$ cat src/rtl/scroll_sched_if.sv
// Bundles the raster position, button controls and painter-facing outputs of scroll_sched.
interface scroll_sched_if #(
  parameter int OFS_W = 6
);
  logic [9:0]       sx;
  logic [9:0]       sy;
  logic             run_toggle;
  logic             step_req;
  logic             dir;
  logic [3:0]       speed;
  logic [OFS_W-1:0] shift_offset;
  logic             wrap;
  logic             running;
  logic             frame_strobe;

  modport master (
    output sx, sy, run_toggle, step_req, dir, speed,
    input  shift_offset, wrap, running, frame_strobe
  );

  modport slave (
    input  sx, sy, run_toggle, step_req, dir, speed,
    output shift_offset, wrap, running, frame_strobe
  );
endinterface

$ cat src/rtl/scroll_sched.sv
// Frame-locked scroll offset scheduler: advances the banner offset only at the start of
// vertical blanking, once every 'speed' frames, with run/pause/single-step control.
module scroll_sched #(
  parameter int BMAP_COLS = 60,
  parameter int VIEW_COLS = 20,
  parameter int V_ACTIVE  = 480,
  parameter int OFS_W     = 6
) (
  input  logic           clk_pix,
  input  logic           rst,
  scroll_sched_if.slave  bus
);
  localparam logic [OFS_W-1:0] MAX_SHIFT = OFS_W'(BMAP_COLS - VIEW_COLS);

  typedef enum logic [1:0] {RUN, PAUSE, STEP} state_t;

  state_t           state;
  logic [3:0]       frame_cnt;
  logic [OFS_W-1:0] offset;
  logic             wrap;
  logic             frame_strobe;

  logic             fs;
  logic [3:0]       spd;
  logic [4:0]       cnt_inc;
  logic [OFS_W-1:0] adv_val;
  logic             adv_wrap;

  assign fs      = (bus.sx == 10'd0) && (bus.sy == 10'(V_ACTIVE));
  assign spd     = (bus.speed == 4'd0) ? 4'd1 : bus.speed;
  assign cnt_inc = {1'b0, frame_cnt} + 5'd1;

  // Next offset if an advance happens this cycle, wrapping at both ends of 0..MAX_SHIFT.
  always_comb begin
    adv_val  = offset;
    adv_wrap = 1'b0;
    if (!bus.dir) begin
      if (offset == MAX_SHIFT) begin
        adv_val  = '0;
        adv_wrap = 1'b1;
      end else begin
        adv_val  = offset + 1'b1;
      end
    end else begin
      if (offset == '0) begin
        adv_val  = MAX_SHIFT;
        adv_wrap = 1'b1;
      end else begin
        adv_val  = offset - 1'b1;
      end
    end
  end

  always_ff @(posedge clk_pix) begin
    if (rst) begin
      state        <= RUN;
      frame_cnt    <= '0;
      offset       <= '0;
      wrap         <= 1'b0;
      frame_strobe <= 1'b0;
    end else begin
      frame_strobe <= fs;
      wrap         <= 1'b0;
      case (state)
        RUN: begin
          if (frame_strobe) begin
            if (cnt_inc >= {1'b0, spd}) begin
              offset    <= adv_val;
              wrap      <= adv_wrap;
              frame_cnt <= '0;
            end else begin
              frame_cnt <= cnt_inc[3:0];
            end
          end
          // A coincident strobe is still honoured above; only the next state changes.
          if (bus.run_toggle) begin
            state     <= PAUSE;
            frame_cnt <= '0;
          end
        end
        PAUSE: begin
          frame_cnt <= '0;
          if (bus.run_toggle)    state <= RUN;
          else if (bus.step_req) state <= STEP;
        end
        STEP: begin
          frame_cnt <= '0;
          if (frame_strobe) begin
            offset <= adv_val;
            wrap   <= adv_wrap;
            state  <= PAUSE;
          end
          if (bus.run_toggle) state <= RUN;
        end
        default: state <= RUN;
      endcase
    end
  end

  assign bus.shift_offset = offset;
  assign bus.wrap         = wrap;
  assign bus.running      = (state == RUN);
  assign bus.frame_strobe = frame_strobe;
endmodule

$ cat src/flat_wrapper.sv
// flat-port wrapper written by rule: the top's interface ports become plain ports
module scroll_sched_flat 
#(
  parameter int BMAP_COLS = 60,
  parameter int VIEW_COLS = 20,
  parameter int V_ACTIVE  = 480,
  parameter int OFS_W     = 6
)
  (clk_pix, rst, bus_sx, bus_sy, bus_run_toggle, bus_step_req, bus_dir, bus_speed, bus_shift_offset, bus_wrap, bus_running, bus_frame_strobe);
  scroll_sched_if #(.OFS_W(OFS_W)) bus_i ();
  input  logic clk_pix;
  input  logic rst;
  input wire logic [$bits(bus_i.sx)-1:0] bus_sx;
  input wire logic [$bits(bus_i.sy)-1:0] bus_sy;
  input wire logic [$bits(bus_i.run_toggle)-1:0] bus_run_toggle;
  input wire logic [$bits(bus_i.step_req)-1:0] bus_step_req;
  input wire logic [$bits(bus_i.dir)-1:0] bus_dir;
  input wire logic [$bits(bus_i.speed)-1:0] bus_speed;
  output wire logic [$bits(bus_i.shift_offset)-1:0] bus_shift_offset;
  output wire logic [$bits(bus_i.wrap)-1:0] bus_wrap;
  output wire logic [$bits(bus_i.running)-1:0] bus_running;
  output wire logic [$bits(bus_i.frame_strobe)-1:0] bus_frame_strobe;
  assign bus_i.sx = bus_sx;
  assign bus_i.sy = bus_sy;
  assign bus_i.run_toggle = bus_run_toggle;
  assign bus_i.step_req = bus_step_req;
  assign bus_i.dir = bus_dir;
  assign bus_i.speed = bus_speed;
  assign bus_shift_offset = bus_i.shift_offset;
  assign bus_wrap = bus_i.wrap;
  assign bus_running = bus_i.running;
  assign bus_frame_strobe = bus_i.frame_strobe;
  scroll_sched #(.BMAP_COLS(BMAP_COLS), .VIEW_COLS(VIEW_COLS), .V_ACTIVE(V_ACTIVE), .OFS_W(OFS_W)) u_core (.clk_pix(clk_pix), .rst(rst), .bus(bus_i));
endmodule
$ cat config.mk
export PLATFORM = ihp-sg13g2
export DESIGN_NAME = scroll_sched_flat
export DESIGN_NICKNAME = d
export VERILOG_FILES = /design/src/rtl/scroll_sched_if.sv /design/src/rtl/scroll_sched.sv /design/src/flat_wrapper.sv
export SDC_FILE = /design/constraint.sdc
export NUM_CORES = 1
export LEC_CHECK = 0
export BUFFER_PORTS_ARGS = -buffer_cell sg13g2_buf_2
export CAP_MARGIN = 40
export CELL_PAD_IN_SITES_DETAIL_PLACEMENT = 0
export CELL_PAD_IN_SITES_GLOBAL_PLACEMENT = 1
export CORE_ASPECT_RATIO = 1.2
export CORE_UTILIZATION = 41
export CTS_BUF_LIST = sg13g2_buf_4 sg13g2_buf_8
export CTS_CLUSTER_DIAMETER = 150
export CTS_CLUSTER_SIZE = 7
export DETAILED_ROUTE_END_ITERATION = 6
export GPL_TIMING_DRIVEN = 0
export PLACE_DENSITY_LB_ADDON = 0.2
export SLEW_MARGIN = 20
export SYNTH_ARGS = -nofsm -noshare
export SYNTH_HDL_FRONTEND = slang
export SYNTH_SLANG_ARGS = --single-unit
$ cat constraint.sdc
create_clock -name clk_pix -period 1.4 [get_ports clk_pix]
set_input_delay 0.14 -clock clk_pix [delete_from_list [all_inputs] [get_ports clk_pix]]
set_output_delay 0.14 -clock clk_pix [all_outputs]
set_load 0.1 [all_outputs]
==> run summary, run 1 <==
The endpoint type of the worst setup path is a flip-flop. The synthesized design spends more area on one cell type than any other, namely sg13g2_dfrbpq_1. After detailed routing, the number of remaining DRC violations is 0. The die area is 11,880 um^2. The library cell used most frequently in the layout, excluding fill and tap cells, is sg13g2_buf_2.

At the worst endpoint, the required time is 1.45 ns. For this run, the post-layout net count is 282. The number of filler cells placed in the layout is 326. In this run the clock root is driven by a sg13g2_buf_4.

The number of maximum-capacitance constraint violations is 0. For this run, the top clock speed supported by timing is 753.8 MHz. The final route contains 1,483 vias.

The worst path needs 1.327 ns of the cycle, external delays included. Pin placement for this block handled 38 I/O pins. The overall overflow remaining after global route came out at 0. The critical-path maximum fanout came out at 4.

The final hold violation count is 0. The power density normalized to cell area is 278.5 nW/um^2. The flow ran to the end, and the final reports show no timing, DRC or antenna violations. The number of violations reported at the end of detailed-routing iteration 0 is 210.

The number of cells on the worst hold path came out at 2. The unique cell type count in the Yosys netlist came out at 31. The worst path uses 94.76% of the clock period. Clock latency on the worst-skew pair, taken at its later pin, is 0.18 ns. The number of clock buffers inserted by TritonCTS came out at 3. The final RePlAce weighted congestion is 0.5654.

After detailed routing, the average wire length per cell comes to 21.70 um. Summing all placed instances gives a cell area of 2738 um^2. VDD sags by at most 3.355 mV. The leakage dissipation came out at 162.3 nW. The number of failing setup endpoints in the final timing report came out at 0.

Ranked by total cell area, the synthesized netlist is headed by sg13g2_dfrbpq_1, sg13g2_nor3_1, sg13g2_nor2_1. The sequential-to-total area share from yosys stat is 30.63%. The floorplan row count is 21. The horizontal die dimension is 102.5 um. The number of cells produced by synthesis came out at 177. TritonCTS built the clock tree. Synthesis inferred 14 register bits. The detail route stage leaves a number of antenna-violating nets equal to 0.

After synthesis, the largest area contributor takes up between 30% and 40% of total cell area. The setup clock skew after layout came out at 0.005944 ns. Before antenna repair, the detailed router went through 4 iterations. The total standard cell area after synthesis is 2239 um^2. The clock transition at the register clock pins on the worst setup and hold paths after CTS is 0.05 ns. In this run the mean area of a mapped cell was 12.65 um^2.

Setup repair after global routing could not meet its margin everywhere. The number of global-route vias before repair came out at 1,447. The total detailed-routing wirelength came out at 5447 um. The count of pins over their slew limit is 0. The global-route usage over all layers is 6.446%. The number of sinks driven by the clock tree came out at 14. The area added between synthesis and finish is 30.79%. The worst setup path is launched from a flip-flop. The finished layout holds about 250 standard cells, fillers aside. The number of antenna violations at the first check in global routing came out at 0. In this run the worst hold path is classified as in -> reg.

The number of placed instances with taps included is around 240. The clock passes through at most 2 buffers. Once the floorplan was initialized, standard cells occupied 41.97% of the core.

The half-perimeter wire length after placement is about 4400 um. The max-fanout violation count is 0. The slew at the pin with the worst max-slew slack came out at 0.2199 ns. The routed via count divided by cell count came out at 5.908. The H-tree level count is 1. The pin count of the biggest net entering global routing came out at 9.

For this run, the number of Yosys warnings is 1. The global-route wire length before repair is 8762 um. The length in cells of the worst reg-to-reg path is 9. The core region area came out at roughly 5300 um^2. The height of the chip came out at 116.0 um.

The worst slew margin relative to its limit came out at 91.23%. The fraction of final layout cells sized beyond drive strength 1 came out at 22.31%. The worst path arrival time came out at between 1 and 1.5 ns. The summed area of non-filler cells in the final layout came out at 2928 um^2. The repair_antennas step left the layout with diodes totalling 0. Across the placement rows, the number of tap cells is 0. Buffers placed on the I/O ports in this run total 35. The library cells used most frequently in the layout, excluding fill and tap cells, are sg13g2_buf_2, sg13g2_buf_1, sg13g2_nor2_1, sg13g2_nor3_1. The critical setup path kind is reg -> reg.
## worst paths after layout
| check | from | endpoint | slack (ns) |
|---|---|---|---|
| setup reg to reg | u_core.frame_cnt[2]$_SDFFE_PP0P_ | u_core.bus.shift_offset[3]$_SDFFE_PP0P_ | 0.07 |
| setup / recovery | u_core.frame_cnt[2]$_SDFFE_PP0P_ | u_core.bus.shift_offset[3]$_SDFFE_PP0P_ | 0.07 |
| hold / removal | bus_run_toggle | u_core.state[1]$_SDFFE_PP0P_ | 0.12 |
| hold reg to reg | u_core.frame_cnt[2]$_SDFFE_PP0P_ | u_core.frame_cnt[2]$_SDFFE_PP0P_ | 0.36 |
## worst max-delay path, cell delays in order (launching register included)
cell	delay, ns
sg13g2_dfrbpq_2	0.21
sg13g2_buf_16	0.08
sg13g2_nand2b_2	0.11
sg13g2_a221oi_1	0.22
sg13g2_buf_1	0.13
sg13g2_a221oi_1	0.04
sg13g2_o21ai_1	0.07
sg13g2_buf_2	0.13
sg13g2_a221oi_1	0.11
sg13g2_o21ai_1	0.11
## timing repair
item / in CTS / in global routing
setup buffers: 5 / 7
pin swaps: 2 / 7
gates resized for setup: 3 / 10
hold buffers: 0 / 0
setup endpoints to repair: 10 / 11
## Yosys cell counts
library cell	number
sg13g2_nor2_1	21
sg13g2_nor3_1	17
sg13g2_nand2_1	16
sg13g2_o21ai_1	15
sg13g2_a21oi_1	14
sg13g2_dfrbpq_1	14
sg13g2_buf_1	10
sg13g2_nor2b_1	9
sg13g2_inv_1	7
sg13g2_a221oi_1	6
sg13g2_nand2b_1	6
sg13g2_nor4_1	6
sg13g2_nand3_1	5
sg13g2_a22oi_1	4
sg13g2_and2_1	3
sg13g2_nand3b_1	3
sg13g2_nand4_1	3
sg13g2_and4_1	2
sg13g2_mux2_1	2
sg13g2_nand2b_2	2
sg13g2_or3_1	2
sg13g2_a21o_1	1
sg13g2_and3_1	1
sg13g2_buf_16	1
sg13g2_buf_4	1
sg13g2_mux2_2	1
sg13g2_nor2_2	1
sg13g2_or2_1	1
sg13g2_or4_1	1
sg13g2_tiehi	1
sg13g2_xor2_1	1
## per-stage QoR
stage | TNS (ns) | setup slack, ns | hold slack, ns | util, % | total power [mW]
floorplan | 0 | 0.01453 | 0.1987 | - | 0.6070
global placement | -0.01765 | -0.008975 | 0.3059 | 49.69 | 0.6427
detailed placement | -1.197 | -0.2244 | 0.3071 | 51.33 | 0.6501
CTS | 0 | 0.006102 | 0.1139 | 53.27 | 0.8206
global route | -0.002109 | -0.002109 | 0.1157 | 54.90 | 0.8453
finish | 0 | 0.07337 | 0.1219 | 54.90 | 0.8156
## cell families (layout without fill, tap and decap cells)
logic type,Yosys count,after routing,synth area share (%)
flip-flops,14,14,30.63
buffers and inverters,19,80,7.618
AND/OR/NAND/NOR,99,99,40.12
multiplexers,3,3,2.512
AO/OA/AOI/OAI,40,40,18.15
other,1,14,0.3242
XOR/XNOR,1,1,0.6483
## routing by layer
layer / vias up / track usage [%] / wire length (um) / share of wire (%)
Metal3: 67 / 8.937 / 2196 / 40
Metal5: - / 0 / 0 / 0
Metal2: 639 / 17.66 / 2823 / 52
Metal4: 0 / 0.4070 / 427 / 7.8
Metal1: 777 / - / - / -
## layout make-up
| type | count | area [um^2] | share of cell area, % |
|---|---|---|---|
| multi-input combinational | 143 | 1401 | 47.83 |
| sequential | 14 | 687.7 | 23.48 |
| timing repair buffer | 59 | 567.9 | 19.39 |
| tie | 14 | 101.6 | 3.470 |
| buffer | 11 | 88.91 | 3.036 |
| clock buffer | 3 | 43.55 | 1.487 |
| inverter | 7 | 38.10 | 1.301 |
## where the power goes
| group | switching, mW | internal, mW |
|---|---|---|
| sequential | 0.00117 | 0.542 |
| combinational | 0.0588 | 0.0479 |
| clock | 0.0861 | 0.0793 |
## sequential cells by signal (all words and copies together) (netlist names)
| signal | cells |
|---|---|
| u_core.bus.frame_strobe | 1 |
| u_core.frame_cnt | 4 |
| u_core.state | 2 |
| u_core.bus.wrap | 1 |
| u_core.bus.shift_offset | 6 |
No activity file was read; power rests on OpenSTA's default activity.
==> inputs of run 2 (changes only) <==
CELL_PAD_IN_SITES_DETAIL_PLACEMENT = unset   (was 0)
CELL_PAD_IN_SITES_GLOBAL_PLACEMENT = unset   (was 1)
CORE_UTILIZATION = 45   (was 41)
GPL_ROUTABILITY_DRIVEN = 0   (was unset)
==> run 2 against run 1 <==
  * Sequential share of layout area rose by 0.70 points
  * Worst hold slack got worse by 0.00073 ns
  * Power fell by 1.2%
  * Worst setup slack improved by 0.0084 ns
  * Routed wire length fell by 9.2%
  * Critical endpoint is now u_core.bus.shift_offset[4]$_SDFFE_PP0P_
  * Core utilization rose by 4.0 points
  * Fmax rose by 0.64%
  * Clock power barely moved
  * First-iteration DRC count fell by 50%
  * Final area fell by 2.9%
  * Combinational power fell by 7%
==> run summary, run 2 (synthesized netlist as in run 1, its figures left out) <==
The worst setup path is launched from a flip-flop. The number of antenna violations at the first check in global routing came out at 0. From synthesis to final layout, the design area changed by 26.99%. The floorplan step set the die width to 99.39 um. The overall overflow remaining after global route is 0. The hold path startpoint is bus_sy[6].

The run finished with clean final reports. Adding up every negative setup slack in the final design gives 0 ns. The clock latency of the later-clocked register in the worst-skew pair came out at 0.18 ns. The required time of the critical path came out at 1.45 ns. The number of failing setup endpoints in the final timing report came out at 0. The worst slack on hold paths came out at 0.1212 ns.

The via count of the routed design came out at 1,428. The maximum vdd drop came out at around 1.7 mV. The number of maximum-capacitance constraint violations came out at 0.

The CTS tree is built. The number of placed instances with taps included is 237. The flip-flop count of the largest register, all copies and words added is 6. The height of the chip is roughly 110 um. The DRC violation count after routing came out at 0. The area taken by multi-input logic gates is 1393 um^2. The max-fanout violation count came out at 0. Timing analysis after detailed placement gives a worst setup slack of -0.2242 ns. The clock arrives with 0.003072 ns of skew.

After the first detailed-routing iteration, the DRC count stood at roughly 110. The endpoint identified for the worst register-to-register timing path is u_core.bus.shift_offset[4]$_SDFFE_PP0P_. The top-level I/O count came out at 38. The library cell used most frequently in the layout, excluding fill and tap cells, is sg13g2_buf_2. The half-perimeter wire length after placement is approximately 4000 um.

The length in cells of the worst reg-to-reg path is 9. The power density normalized to cell area is 283.4 nW/um^2. The non-filler instance count after layout is 248. Clock tree synthesis selected as its root buffer the cell sg13g2_buf_4.

The critical path is of the reg -> reg type. The leakage dissipation came out at around 130 nW. The top cell types in the final layout, fill and taps aside, are sg13g2_buf_2, sg13g2_buf_1, sg13g2_nor2_1, sg13g2_nor3_1, sg13g2_nand2_1. STA classifies the critical path endpoint as a flip-flop. The total detailed-routing wirelength is 4946 um. The number of clock buffers added by TritonCTS is 3. The final hold violation count came to 0. The clock transition at the register clock pins on the worst setup and hold paths after CTS came out at 0.05 ns.

The finished cells cover 2843 um^2. The worst path arrival time is roughly 1.4 ns. The layout has 303 filler cells. The path with the worst hold slack has its endpoint at u_core.bus.frame_strobe$_SDFF_PP0_. The inserted tap cell count is 0. The fraction of final layout cells sized beyond drive strength 1 is roughly a fifth. In this run the worst path has a maximum fanout of 8. The final clock period utilization by the worst path came out at 94.16%. The setup slack on the worst flop-to-flop path is 0.08 ns. The slew at the pin with the worst max-slew slack came out at 0.2383 ns. The sequential cells in the finished layout cover a total of 687.7 um^2. The floorplan has 20 rows. The H-tree level count is 1. The type of the worst min-delay path is in -> reg.

Counting instances, the worst hold path has a depth of 3. The highest achievable clock rate is 758.6 MHz. The pin count of the biggest net entering global routing is 9.

The global-route wire length before repair is around 7800 um. The maximum count of clock buffers along a single path came out at 2. Dividing the detail-routed wire length by the instance count gives 19.94 um.

The number of global-route vias before repair came out at between 1,000 and 1,500. The final worst slack is a little over 0.08 ns. The number of inserted diodes is 0. In the global route stage, overall resource usage came out at 6.254%. The core region area came out at 4826 um^2. The count of pins over their slew limit came out at 0. The worst path in the final design needs a cycle of 1.318 ns, including I/O delays and setup. The worst register-to-register path begins at u_core.state[0]$_SDFFE_PP0P_. The count of TritonRoute iterations in the first routing pass is 4.

The routed via count divided by cell count is 5.758. The number of sinks driven by the clock tree came out at 14. The starting density of the core came out at approximately 46%. The die area is 11,160 um^2. The standard cell area after detailed placement is 2738 um^2.

For this run, the post-layout net count is 279. The detail route stage leaves a number of antenna-violating nets equal to 0. The count of buffers from port buffering is 35. The worst slew margin relative to its limit came out at 90.50%.
==> run 2: repair_timing <==
item / 4_1_cts / 5_1_grt
endpoints found under the setup margin: 8 / 8
pin swaps: 2 / 3
hold endpoints to repair: 0 / 0
cloned: 0 / 0
setup buffers: 4 / 5
gates resized for setup: 2 / 7
hold buffers: 0 / 0
==> run 2: stage by stage <==
| stage | util (%) | total power [mW] |
|---|---|---|
| final | 58.91 | 0.8057 |
| after global routing | 58.91 | 0.8356 |
| after CTS | 58.35 | 0.8099 |
| after detailed placement | 56.73 | 0.6481 |
| after global placement | 54.92 | 0.6441 |
| after floorplan | - | 0.6070 |
==> run 2: power by group <==
part	switching, mW	internal, mW	total [mW]
registers	0.00105	0.542	0.543
clock network	0.0833	0.0792	0.163
logic	0.0555	0.0442	0.0998
==> run 2: critical path: stages, from the launching register on <==
cell	delay [ns]
sg13g2_dfrbpq_1	0.17
sg13g2_buf_1	0.07
sg13g2_buf_1	0.13
sg13g2_nand2b_2	0.16
sg13g2_or4_1	0.22
sg13g2_a221oi_1	0.10
sg13g2_buf_2	0.13
sg13g2_buf_1	0.08
sg13g2_o21ai_1	0.05
sg13g2_a21oi_1	0.08
==> run 2: layout make-up <==
cell class,count,area share [%]
Buffer,11,3.127
Clock buffer,3,1.532
Inverter,7,1.340
Multi-Input combinational cell,143,49.01
Sequential cell,14,24.19
Tie cell,14,3.574
Timing Repair Buffer,56,17.23
==> run 2: how the worst max path moves through the flow <==
stage / startpoint / to / slack, ns / cells after the start
detailed placement: u_core.frame_cnt[2]$_SDFFE_PP0P_ / u_core.bus.shift_offset[5]$_SDFFE_PP0P_ / -0.22 / 8
finish: u_core.state[0]$_SDFFE_PP0P_ / u_core.bus.shift_offset[4]$_SDFFE_PP0P_ / 0.08 / 9
global placement: u_core.frame_cnt[2]$_SDFFE_PP0P_ / u_core.bus.shift_offset[0]$_SDFFE_PP0P_ / -0.02 / 7
CTS: u_core.frame_cnt[2]$_SDFFE_PP0P_ / u_core.bus.shift_offset[3]$_SDFFE_PP0P_ / 0.01 / 9
floorplan: u_core.bus.frame_strobe$_SDFF_PP0_ / u_core.bus.shift_offset[0]$_SDFFE_PP0P_ / 0.01 / 5
global route: u_core.state[0]$_SDFFE_PP0P_ / u_core.bus.shift_offset[4]$_SDFFE_PP0P_ / -0.009 / 9
==> run 2: per-layer routing <==
layer | vias to the layer above | global-route usage [%] | wire length [um]
Metal5 | - | 0 | 0
Metal4 | 0 | 0 | 209
Metal3 | 47 | 9.801 | 2166
Metal2 | 611 | 15.88 | 2570
Metal1 | 770 | - | -
